`config.mk`:
```
export PLATFORM = ihp-sg13g2
export DESIGN_NAME = mult_hilo_ctrl
export DESIGN_NICKNAME = d
export VERILOG_FILES = /design/src/rtl/mult_hilo_ctrl.sv
export SDC_FILE = /design/constraint.sdc
export NUM_CORES = 1
export LEC_CHECK = 0
export BUFFER_PORTS_ARGS = -buffer_cell sg13g2_buf_2
export CORE_MARGIN = 20
export CORE_UTILIZATION = 55
export CTS_CLUSTER_SIZE = 8
export DETAILED_ROUTE_END_ITERATION = 7
export PLACE_DENSITY_LB_ADDON = 0.1
export SYNTH_ARGS = -nofsm -noshare
export SYNTH_HDL_FRONTEND = slang
export SYNTH_SLANG_ARGS = --single-unit
export TNS_END_PERCENT = 5
```
`constraint.sdc`:
```
create_clock -name clk -period 2.3 [get_ports clk]
set_input_delay 0.115 -clock clk [delete_from_list [all_inputs] [get_ports clk]]
set_output_delay 0.115 -clock clk [all_outputs]
set_load 0.02 [all_outputs]
```
`src/rtl/mult_hilo_ctrl.sv`:
```
// mult_hilo_ctrl: sequencing front end and HI/LO register file for the
// 32-bit sequential multiplier in the MIPS execute stage.
//
// Ports:
//   clk, rst_n        clock, asynchronous active-low reset
//   op_valid, op      request strobe and opcode (0 NOP, 1 MULT, 2 MULTU,
//                     3 MFHI, 4 MFLO, 5 MTHI, 6 MTLO, 7 NOP)
//   rs_val, rt_val    source operands
//   stall             request not accepted this cycle (multiply outstanding)
//   rd_data, rd_valid MFHI/MFLO result and its one-cycle qualifier
//   mul_a, mul_b      33-bit extended multiplier operands
//   mul_start         multiplier start, held START_HOLD cycles
//   mul_ab, mul_busy  multiplier product and busy
//   hi, lo            architectural HI/LO registers
module mult_hilo_ctrl #(
    parameter int unsigned START_HOLD = 1
) (
    input  logic               clk,
    input  logic               rst_n,
    input  logic               op_valid,
    input  logic [2:0]         op,
    input  logic [31:0]        rs_val,
    input  logic [31:0]        rt_val,
    output logic               stall,
    output logic [31:0]        rd_data,
    output logic               rd_valid,
    output logic signed [32:0] mul_a,
    output logic signed [32:0] mul_b,
    output logic               mul_start,
    input  logic signed [63:0] mul_ab,
    input  logic               mul_busy,
    output logic [31:0]        hi,
    output logic [31:0]        lo
);

    localparam int unsigned DATA_W = 32;
    localparam int unsigned OPND_W = DATA_W + 1;
    localparam int unsigned CNT_W  = 4;

    typedef enum logic [2:0] {
        OP_NOP   = 3'd0,
        OP_MULT  = 3'd1,
        OP_MULTU = 3'd2,
        OP_MFHI  = 3'd3,
        OP_MFLO  = 3'd4,
        OP_MTHI  = 3'd5,
        OP_MTLO  = 3'd6
    } op_e;

    typedef enum logic [1:0] {
        IDLE  = 2'd0,
        START = 2'd1,
        ARM   = 2'd2,
        RUN   = 2'd3
    } state_e;

    state_e                     state_q, state_d;
    logic [CNT_W-1:0]           cnt_q, cnt_d;
    logic [DATA_W-1:0]          hi_q, hi_d;
    logic [DATA_W-1:0]          lo_q, lo_d;
    logic [DATA_W-1:0]          rd_data_q, rd_data_d;
    logic                       rd_valid_q, rd_valid_d;
    logic signed [OPND_W-1:0]   mul_a_q, mul_a_d;
    logic signed [OPND_W-1:0]   mul_b_q, mul_b_d;

    // State and datapath registers
    always_ff @(posedge clk or negedge rst_n) begin
        if (!rst_n) begin
            state_q    <= IDLE;
            cnt_q      <= '0;
            hi_q       <= '0;
            lo_q       <= '0;
            rd_data_q  <= '0;
            rd_valid_q <= 1'b0;
            mul_a_q    <= '0;
            mul_b_q    <= '0;
        end else begin
            state_q    <= state_d;
            cnt_q      <= cnt_d;
            hi_q       <= hi_d;
            lo_q       <= lo_d;
            rd_data_q  <= rd_data_d;
            rd_valid_q <= rd_valid_d;
            mul_a_q    <= mul_a_d;
            mul_b_q    <= mul_b_d;
        end
    end

    // Next-state: requests are only serviced in IDLE, which serialises HI/LO hazards
    always_comb begin
        state_d    = state_q;
        cnt_d      = cnt_q;
        hi_d       = hi_q;
        lo_d       = lo_q;
        rd_data_d  = rd_data_q;
        rd_valid_d = 1'b0;
        mul_a_d    = mul_a_q;
        mul_b_d    = mul_b_q;

        unique case (state_q)
            IDLE: begin
                if (op_valid) begin
                    case (op)
                        OP_MULT: begin
                            mul_a_d = {rs_val[DATA_W-1], rs_val};
                            mul_b_d = {rt_val[DATA_W-1], rt_val};
                            cnt_d   = '0;
                            state_d = START;
                        end
                        OP_MULTU: begin
                            mul_a_d = {1'b0, rs_val};
                            mul_b_d = {1'b0, rt_val};
                            cnt_d   = '0;
                            state_d = START;
                        end
                        OP_MFHI: begin
                            rd_data_d  = hi_q;
                            rd_valid_d = 1'b1;
                        end
                        OP_MFLO: begin
                            rd_data_d  = lo_q;
                            rd_valid_d = 1'b1;
                        end
                        OP_MTHI: hi_d = rs_val;
                        OP_MTLO: lo_d = rs_val;
                        default: ;
                    endcase
                end
            end
            START: begin
                if (cnt_q == CNT_W'(START_HOLD - 1)) begin
                    state_d = ARM;
                end else begin
                    cnt_d = cnt_q + CNT_W'(1);
                end
            end
            // busy may already be high here if the multiplier raised it during START
            ARM: begin
                if (mul_busy) begin
                    state_d = RUN;
                end
            end
            RUN: begin
                if (!mul_busy) begin
                    hi_d    = mul_ab[63:32];
                    lo_d    = mul_ab[31:0];
                    state_d = IDLE;
                end
            end
            default: state_d = IDLE;
        endcase
    end

    assign stall     = (state_q != IDLE);
    assign mul_start = (state_q == START);
    assign rd_data   = rd_data_q;
    assign rd_valid  = rd_valid_q;
    assign mul_a     = mul_a_q;
    assign mul_b     = mul_b_q;
    assign hi        = hi_q;
    assign lo        = lo_q;

endmodule

```
Word level (Yosys, flattened, before mapping)
Index checks and enable logic that the tools add are counted.

Equality and inequality tests: 17. Reduce and logical (&&, ||, !) cells: 15. Multiplexer cells: 24. $add $sub $neg: 1.

Operator list (number): 32-bit 2-to-1 mux (6); 32-bit case mux with 2 select lines (3); 33-bit case mux with 2 select lines (2); 4-bit 2-to-1 mux (3); 4-bit AND reduction (3); 2-bit 2-to-1 mux (5); 2-bit != test (second input constant) (5); 2-bit nonzero test (5); 3-bit equality test (second input constant) (3); 2-bit case mux with 4 select lines (1); 4-bit case mux with 2 select lines (1); 3-bit by 2-bit equality test with 1-bit output (second input constant) (2); 2-bit by 1-bit != test with 1-bit output (second input constant) (3); 3-bit AND reduction (2); 5-bit AND reduction (1); 4-bit by 1-bit adder with 4-bit output (second input constant) (1); 2-bit equality test (second input constant) (2); 4-bit logical NOT (1); 2-bit OR reduction (2); 3-bit by 1-bit equality test with 1-bit output (second input constant) (1); 1-bit 2-to-1 mux (3); 2-bit by 1-bit equality test with 1-bit output (second input constant) (1); 2-bit logical NOT (1).

Register bits after elaboration: 169. Input port bits: 135. Word-level logic and storage cells: 65. Output and inout bits: 165.

Logic depth before layout (Yosys ltp)
Gate-level depths: netlist (run 1).

Depth in word-level cells: 5. Depth in mapped cells: 7. Gate-level depth less buffers: 4.

Worst setup path before layout (run 1)
Ideal clock, no wire load.

Kind: register -> register. From: register state_q[1]. To: register hi_q[0] (netlist: hi[0]). Arrival: 0.942 ns. Required time: 2.177 ns. Library setup time: 0.123 ns. Period minus slack after synthesis: 1.066 ns. Cell stages (with the launch flop): 7. Buffers on the path: 3. Slack: 1.234 ns. Cells stage by stage: dfrbpq_1 and2_1 buf_1 buf_4 buf_2 mux2_1 mux2_2.

Longest elaborated chain between the ends: 3.

RTL lines: start: declaration (line 57) `state_e state_q, state_d;`; start signal: assignment (line 78) `state_q <= state_d;`; 2-bit equality test or 2-bit logical NOT (tied branches) (line 100) `unique case (state_q)`; 2-bit != test (no line) (tied with other cells); 4-bit AND reduction (no line); end signal: assignment (line 80) `hi_q <= hi_d;`; end: declaration (line 59) `logic [DATA_W-1:0] hi_q, hi_d;`.

Several ways; a longest one is shown, not always the timed one. A chain may end at the register's enable or synchronous reset.

Final worst setup path (run 1)
From: register state_q[1]. To: register mul_a_q[17] (netlist: mul_a[17]).

Longest elaborated chain between the ends: 2.

RTL lines: 2-bit logical NOT (line 100); 3-bit AND reduction (no line); end signal: assignment (line 84) `mul_a_q <= mul_a_d;`; end: declaration (line 63) `logic signed [OPND_W-1:0] mul_a_q, mul_a_d;`.

Every way passes these cells.

==> results.cfg, run 1 <==
[status]
run_status = finished, violations left
violations = max-fanout violations

[worst_setup_path]
crit_type = reg2reg
setup.worst_path.start = state_q[1]$_DFFE_PN0P_
crit_end = mul_a[17]$_DFFE_PN0P_
critPathMaxStageDelay_ns = 0.50
crit_chain = nor2_2 -> nand4_1 -> buf_2 -> buf_1 -> mux2_1
worst_ep_required_time_ns = 2.54
worst_case_register_to_register_setup_slack_ns = 0.60
cp_slowest_cell = nand4_1
worst_setup_path_end_kind = register
worst_r2r_path_depth = 5
critical_path.max_fanout = 8
startpoint_of_the_most_critical_register_to_register_path = state_q[1]$_DFFE_PN0P_
critical_path.startpoint_type = register
r2r_end = mul_a[17]$_DFFE_PN0P_
cp.arrival_ns = 1.94

[sta]
fin_crit_ns = 1.70
setup_tns_ns = 0
clock.fmax_mhz = 588
rsz0062_at_grt = false
finalHoldViolCount = 0
final_max_slew_viol_count = 0
report.final.setup_viol = 0
fanout_violations = 1
relSlewSlack_pct = 78.9
timing_worst_slew_pin_value_ns = 0.530
min_period_over_period_pct = 73.9
clock_skew_ns = 0.00433

[power]
share_seq_of_total_power_pct = 47.7
power_leakage_uw = 0.527
pwr-share-comb_pct = 30.5
p_sw_uw = 3650
intPower_uw = 10200
vdd_ir_drop_max_v = 0.0186
switching_share_pct = 26.3
clockPowerShare_pct = 21.7
power-per-cell-area_nw_per_um2 = 723

[floorplanning]
std_cell_rows = 41
well_tap_count = 0
initial_utilization_pct = 56.4
boundaryPins = 300
vert_die_dim_um = 199
core_area_um2 = 24500
die_area_um2 = 39500
die_width_um = 199

[route]
drc = 0
routed_wl_um = 34600
first_iter_violations = 270
detailroute.wirelength.metal3_um = 15000
vias_per_cell = 5.91
ant_nets = 0
vias = 5688
post_drt_wl_per_cell_um = 36.0
metal2Wirelength_um = 18600
detail_route.first_pass.iterations = 4
metal4WireLength_um = 1050

[global_routing]
grt_max_degree = 17
grt_pass1_wl_um = 50300
grt.overflow.total = 0
track_usage_pct = 11.6
first_global_vias = 6289
number_of_antenna_violations_at_the_first_check_in_global_routing = 0

[finish]
finish.utilization_pct = 78.3
fraction_of_final_layout_cells_with_drive_strength_greater_than_1_pct = 36.7
num-nets-final = 1091
antennaDiodeCount = 0
commonest_cells_after_routing_fill_and_taps_aside = 300 x buf_2, 255 x mux2_1, 169 x dfrbpq_1
final_cell_area_um2 = 19200
layout.cells.most_common = buf_2
finalNonFillerCells = 963
area.growth.synth_to_final_pct = 38.8

[flow_run]
cap_violations = 0

[clock_network]
clock-sinks = 169
insertion_delay_ns = 0.37
cts_htree_levels = 5
cts.reportedPaths.clkPinSlew_ns = 0.03
tritoncts_clock_tree = built
post-cts-setup-buffer-count = 0
cts_max_path_bufs = 3
tritoncts.num_buffers = 49
clock-root-buffer = buf_8

[logic_synthesis]
avgSynthCellArea_um2 = 27.4
syn_nets = 641
syn_area_um2 = 13800
ys_seq_area_share_pct = 59.8
ys_warn_count = 1
synth_ff_type = dfrbpq_1
yosys.cell_types.count = 24
postSynthCellCount = 506
yosys_register_bits = 169

[placement]
place.port_buffers = 299
placement.cell_area_um2 = 16600
globalplace.congestion = 0.630
hpwl_um = 26500
placedCellCount = 837

[hold_path]
worstHoldPathType = in2reg
## synth_stat cells, types with 2 or more instances
library cell  instances  share of area [%]
a21oi_1               4               0.26
a22oi_1               3               0.24
buf_1                 4               0.21
buf_2                10               0.66
buf_4                10                1.0
buf_8                 9                1.5
dfrbpq_1            169                 60
inv_1                 5               0.20
mux2_1              255                 33
mux2_2                2               0.29
nand2_1               6               0.31
nand2b_1              4               0.26
nand3_1               5               0.33
nor2b_1               2               0.13
o21ai_1               8               0.52
xor2_1                2               0.21
## final cells by class
cell class	instances	area, um2
inverters	5	27.2
fillers	885	5330
repair buffers	432	4300
clock buffers	49	1500
multi-input cells	299	5070
flip-flops and latches	169	8280
clock inverters	9	49.0
## state kept, by name, summed over array words and instances (netlist names)
signal / flops
rd_data: 32
mul_a: 33
mul_b: 33
lo: 32
cnt_q: 4
hi: 32
rd_valid: 1
state_q: 2
## per-layer routing
metal / global-route usage [%] / share of wire, % / vias up
Metal5: 0 / 0 / -
Metal4: 0.204 / 3.0 / 0
Metal3: 17.4 / 43 / 103
Metal2: 30.1 / 54 / 2721
Metal1: - / - / 2864
## cell families after synthesis
logic type / after synthesis / share of synthesized area (%)
buffers and inverters: 38 / 3.64
AO/OA/AOI/OAI: 17 / 1.22
XOR/XNOR: 2 / 0.210
AND/OR/NAND/NOR: 23 / 1.45
multiplexers: 257 / 33.7
flip-flops: 169 / 59.8
## worst max-delay path, delay by kind of cell (launching register included)
kind	cells	cell delay (ns)
flops	1	0.21
mux	1	0.19
buf+inv	2	0.50
simple gates	2	0.67
## repair_timing
| item | CTS | global route |
|---|---|---|
| hold buffers | 68 | 0 |
| hold endpoints to repair | 68 | 0 |
| resized for setup | 0 | 0 |
| setup endpoints to repair | 0 | 0 |
## worst min-delay path by stage
stage,to,cells past startpoint,startpoint
finish,hi[24]$_DFFE_PN0P_,3,mul_ab[56]
global route,hi[26]$_DFFE_PN0P_,3,mul_ab[58]
CTS,hi[18]$_DFFE_PN0P_,3,mul_ab[50]
detailed placement,mul_a[32]$_DFFE_PN0P_,2,mul_a[32]$_DFFE_PN0P_
global placement,mul_b[32]$_DFFE_PN0P_,2,mul_b[32]$_DFFE_PN0P_
floorplan,cnt_q[0]$_DFFE_PN0P_,0,rst_n
## power by group through the flow
stage                     combinational [uW]  sequential [uW]  clock (uW)
final                                   4240             6630        3020
after global routing                    4530             6750        3170
after CTS                               4270             6630        3040
after detailed placement                4180             6640           0
after global placement                  4110             6600           0
after floorplan                         1890             7240           0
## metrics by stage
step | total power, uW | hold WS, ns | worst slack [ns]
3_5_place_dp | 10800 | 0.285 | 0.615
4_1_cts | 13900 | 0.00605 | 0.618
3_3_place_gp | 10700 | 0.277 | 0.718
6_report | 13900 | 0.0283 | 0.601
2_1_floorplan | 9130 | 0.212 | 1.23
5_1_grt | 14500 | 0.00319 | 0.492
Note: power is estimated with default switching activity, not from simulation.
==> inputs of run 2 (changes only) <==
- CORE_UTILIZATION: 55 -> 51
- clock period: 2.3 -> 1.7 ns (I/O delays scaled with it)
==> run 2 against run 1 <==
Net effect: utilization grew 0.16 points; first-iteration DRC count shrank 17%; cell count grew 8.3%; sequential power grew 35%; total power grew 37%; the run still ends with max-fanout violations unresolved.
==> results.cfg, run 2 (synthesized netlist as in run 1, its figures left out) <==
[global_routing]
first_global_vias = 6617
metal3_usage_pct = 17.1
top_usage_layer = Metal2
grt_max_degree = 17
grt_metal4_usage_pct = 0.432
grt_use_metal2_pct = 29.5
grt_pass1_wl_um = 52800
number_of_antenna_violations_at_the_first_check_in_global_routing = 0
track_usage_pct = 11.4
grt.overflow.total = 0

[status]
violations = max-fanout violations
run_status = finished, violations left

[finish]
area.growth.synth_to_final_pct = 47.6
finalNonFillerCells = 1043
fraction_of_final_layout_cells_with_drive_strength_greater_than_1_pct = 35.6
commonest_cells_after_routing_fill_and_taps_aside = 312 x buf_2, 255 x mux2_1, 169 x dfrbpq_1
antennaDiodeCount = 0
num-nets-final = 1171
finish.utilization_pct = 78.5
layout.cells.most_common = buf_2

[sta]
timing_worst_slew_pin_value_ns = 0.369
fanout_violations = 1
worst_hold_slack_ns = 0.0141
clock_skew_ns = 0.0124
min_period_over_period_pct = 85.8
rsz0062_at_grt = false
setup_tns_ns = 0
clock.fmax_mhz = 686
relSlewSlack_pct = 85.3
final_max_slew_viol_count = 0
report.final.setup_viol = 0
finalHoldViolCount = 0
fin_crit_ns = 1.46

[clock_network]
hold_buffers = 128
cts.reportedPaths.clkPinSlew_ns = 0.03
clock-root-buffer = buf_8
cts_max_path_bufs = 3
tritoncts.num_buffers = 49
insertion_delay_ns = 0.37
cts_htree_levels = 5
post-cts-setup-buffer-count = 0
clock-sinks = 169
cts_resized = 0
tritoncts_clock_tree = built

[floorplanning]
die_width_um = 205
core_area_um2 = 26100
vert_die_dim_um = 205
std_cell_rows = 42
boundaryPins = 300
well_tap_count = 0
initial_utilization_pct = 53.1
die_area_um2 = 41900

[worst_setup_path]
critPathMaxStageDelay_ns = 0.27
worst_ep_required_time_ns = 1.95
cp.arrival_ns = 1.71
worst_setup_path_end_kind = register
critical_path.max_fanout = 8
crit_type = reg2reg
crit_chain = and2_1 -> buf_1 -> buf_1 -> mux2_1 -> mux2_1
critical_path.startpoint_type = register
cp_slowest_cell = buf_1

[route]
drc = 0
post_drt_wl_per_cell_um = 35.3
routed_wl_um = 36800
first_iter_violations = 225
ant_nets = 0
metal2Wirelength_um = 20100
vias_per_cell = 5.79
metal4WireLength_um = 1160
vias = 6034
detail_route.first_pass.iterations = 4
detailroute.wirelength.metal3_um = 15500

[placement]
place.port_buffers = 299
globalplace.congestion = 0.612
placedCellCount = 855
hpwl_um = 27000

[power]
power-per-cell-area_nw_per_um2 = 931
vdd_ir_drop_max_v = 0.0144
power_leakage_uw = 0.582

[hold_path]
worstHoldPathType = in2reg

[flow_run]
cap_violations = 0
run 2: changes by cell type in the layout (fill, tap and decap cells not counted):
cell	change
dlygate4sd3_1	+62
buf_8	+2
buf_4	+4
buf_2	+12
run 2: critical path: cells and delay by family (launching register included):
kind          cells  cell delay, ns
simple gates      1            0.22
mux               2            0.35
buf+inv           2            0.53
flops             1            0.24
run 2: report_power, final:
part / switching (uW) / internal [uW] / total (uW)
logic: 2810 / 3130 / 5950
clock network: 1300 / 2810 / 4100
registers: 891 / 8090 / 8980
total: 5000 / 14000 / 19000
run 2: layer usage:
layer | part of all wire [%] | vias up
Metal5 | 0 | -
Metal4 | 3.2 | 0
Metal2 | 55 | 2863
Metal1 | - | 3027
Metal3 | 42 | 144
run 2: per-stage QoR:
| stage | setup WS [ns] | power, uW | instance area [um2] |
|---|---|---|---|
| 6_report | 0.242 | 19000 | 20400 |
| 2_1_floorplan | 0.634 | 12300 | 13800 |
| 3_3_place_gp | 0.337 | 14600 | 16800 |
| 3_5_place_dp | 0.273 | 14700 | 16800 |
| 4_1_cts | 0.266 | 19100 | 20400 |
| 5_1_grt | 0.154 | 19800 | 20400 |
run 2: worst paths after layout:
kind | startpoint | cells past startpoint | to | slack [ns]
worst max-delay path | state_q[1]$_DFFE_PN0P_ | 5 | hi[5]$_DFFE_PN0P_ | 0.24
worst min-delay path | mul_ab[22] | 3 | lo[22]$_DFFE_PN0P_ | 0.01
worst max register to register | state_q[1]$_DFFE_PN0P_ | 5 | hi[5]$_DFFE_PN0P_ | 0.24
worst min register to register | mul_b[32]$_DFFE_PN0P_ | 2 | mul_b[32]$_DFFE_PN0P_ | 0.30
max in group asynchronous | rst_n | 4 | rd_data[21]$_DFFE_PN0P_ | 1.05
min in group asynchronous | rst_n | 2 | mul_a[3]$_DFFE_PN0P_ | 0.16
run 2: cell type report:
class / instances / area [um2]
clock buffer: 49 / 1500
clock inverter: 9 / 49.0
fill: 880 / 5610
inverter: 5 / 27.2
multi-input combinational: 299 / 5070
sequential: 169 / 8280
timing repair buffer: 512 / 5520
==> inputs of run 3 (changes only) <==
- BUFFER_PORTS_ARGS: -buffer_cell sg13g2_buf_2 -> -buffer_cell sg13g2_buf_4
==> run 3 against run 2 <==
Net effect: the flow still finishes with violations (max-fanout violations); clock power about the same; worst setup slack worse by 0.026 ns; cell count fell by 2.7%; worst hold slack lost 0.0052 ns; via count is 0.99% lower.
==> results.cfg, run 3 (synthesized netlist as in run 1, its figures left out) <==
[status]
run_status = finished, violations left
violations = max-fanout violations

[global_routing]
grt_pass1_wl_um = 54400
grt_max_degree = 17
number_of_antenna_violations_at_the_first_check_in_global_routing = 0
first_global_vias = 6557
grt.overflow.total = 0
track_usage_pct = 11.7

[worst_setup_path]
critical_path.startpoint_type = register
startpoint_of_the_most_critical_register_to_register_path = state_q[1]$_DFFE_PN0P_
critical_path.max_fanout = 8
crit_end = lo[16]$_DFFE_PN0P_
worst_r2r_path_depth = 6
r2r_end = lo[16]$_DFFE_PN0P_
worst_case_register_to_register_setup_slack_ns = 0.22
crit_type = reg2reg
cp.arrival_ns = 1.74
worst_ep_required_time_ns = 1.95
setup.worst_path.start = state_q[1]$_DFFE_PN0P_
worst_setup_path_end_kind = register

[finish]
num-nets-final = 1143
final.fill_count = 749
finish.utilization_pct = 83.1
finalNonFillerCells = 1015
antennaDiodeCount = 0
fraction_of_final_layout_cells_with_drive_strength_greater_than_1_pct = 36.1
area.growth.synth_to_final_pct = 56.4
commonest_cells_after_routing_fill_and_taps_aside = 299 x buf_4, 255 x mux2_1, 169 x dfrbpq_1
final_cell_area_um2 = 21700
layout.cells.most_common = buf_4

[route]
first_iter_violations = 288
drc = 0
vias = 5974
metal4WireLength_um = 702
ant_nets = 0
routed_wl_um = 37800
vias_per_cell = 5.89
post_drt_wl_per_cell_um = 37.3
metal2Wirelength_um = 21400
detailroute.wirelength.metal3_um = 15700
detail_route.first_pass.iterations = 4

[floorplanning]
well_tap_count = 0
die_area_um2 = 41900
boundaryPins = 300
vert_die_dim_um = 205
die_width_um = 205
core_area_um2 = 26100
initial_utilization_pct = 53.1
std_cell_rows = 42

[clock_network]
clock-sinks = 169
cts_max_path_bufs = 3
tritoncts.num_buffers = 49
post-cts-setup-buffer-count = 0
cts_htree_levels = 5
insertion_delay_ns = 0.37
clock-root-buffer = buf_8
cts.reportedPaths.clkPinSlew_ns = 0.03
tritoncts_clock_tree = built
cts_resized = 0

[sta]
clock.fmax_mhz = 674
fanout_violations = 1
finalHoldViolCount = 0
fin_crit_ns = 1.48
min_period_over_period_pct = 87.3
relSlewSlack_pct = 88.0
clock_skew_ns = 0.00525
setup_tns_ns = 0
rsz0062_at_grt = false
report.final.setup_viol = 0
final_max_slew_viol_count = 0
timing_worst_slew_pin_value_ns = 0.302

[placement]
place.port_buffers = 299
globalplace.congestion = 0.611
hpwl_um = 27000
placement.cell_area_um2 = 18300
placedCellCount = 846

[power]
pwr-share-comb_pct = 34.0
power_leakage_uw = 0.550
share_seq_of_total_power_pct = 45.3
intPower_uw = 14800
clockPowerShare_pct = 20.7
p_sw_uw = 5210
switching_share_pct = 26.0
power-per-cell-area_nw_per_um2 = 924
vdd_ir_drop_max_v = 0.00950

[hold_path]
worstHoldPathType = in2reg

[flow_run]
cap_violations = 0
-- run 3: worst max-delay path, cell delays in order (launching register included) --
cell and delay (ns):
dfrbpq_1 0.23, and2_1 0.24, a22oi_1 0.13, nor2b_1 0.10
buf_2 0.18, buf_1 0.26, mux2_1 0.22
-- run 3: power groups by stage --
stage / registers (uW) / clock network [uW] / logic (uW)
2_1_floorplan: 9800 / 0 / 2550
3_3_place_gp: 8970 / 0 / 6500
3_5_place_dp: 9020 / 0 / 6590
4_1_cts: 9020 / 4120 / 6770
5_1_grt: 9230 / 4330 / 7170
6_report: 9070 / 4130 / 6810
-- run 3: metal layers --
layer | up-vias | part of all wire (%) | GRT usage (%)
Metal3 | 96 | 42 | 17.4
Metal1 | 2976 | - | -
Metal2 | 2900 | 57 | 30.7
Metal4 | 2 | 1.9 | 0.274
Metal5 | - | 0.026 | 0
-- run 3: worst min-delay path by stage --
stage                                  endpoint  depth (start not counted)  startpoint
after floorplan            cnt_q[0]$_DFFE_PN0P_                          0       rst_n
after CTS                    lo[31]$_DFFE_PN0P_                          3  mul_ab[31]
after detailed placement  mul_b[32]$_DFFE_PN0P_                          3  rt_val[31]
after global routing         lo[29]$_DFFE_PN0P_                          3  mul_ab[29]
after global placement    mul_b[32]$_DFFE_PN0P_                          3  rt_val[31]
final                        lo[29]$_DFFE_PN0P_                          3  mul_ab[29]
-- run 3: area by class of cell --
cell class | count | area (um2) | share of cell area, %
Sequential cell | 169 | 8280 | 38.2
Timing Repair Buffer | 484 | 6730 | 31.1
Multi-Input combinational cell | 299 | 5070 | 23.4
Clock buffer | 49 | 1500 | 6.95
Clock inverter | 9 | 49.0 | 0.226
Inverter | 5 | 27.2 | 0.126
-- run 3: per-stage QoR --
stage	hold slack [ns]	setup slack (ns)	power, uW
after floorplan	0.182	0.634	12300
after global placement	0.277	0.323	15500
after detailed placement	0.279	0.266	15600
after CTS	0.000195	0.235	19900
after global routing	-0.0147	0.151	20700
final	0.00894	0.216	20000
-- run 3: timing repair --
| item | in CTS | in global routing |
|---|---|---|
| hold buffers | 106 | 5 |
| endpoints found under the setup margin | 0 | 0 |
| hold endpoints to repair | 106 | 5 |
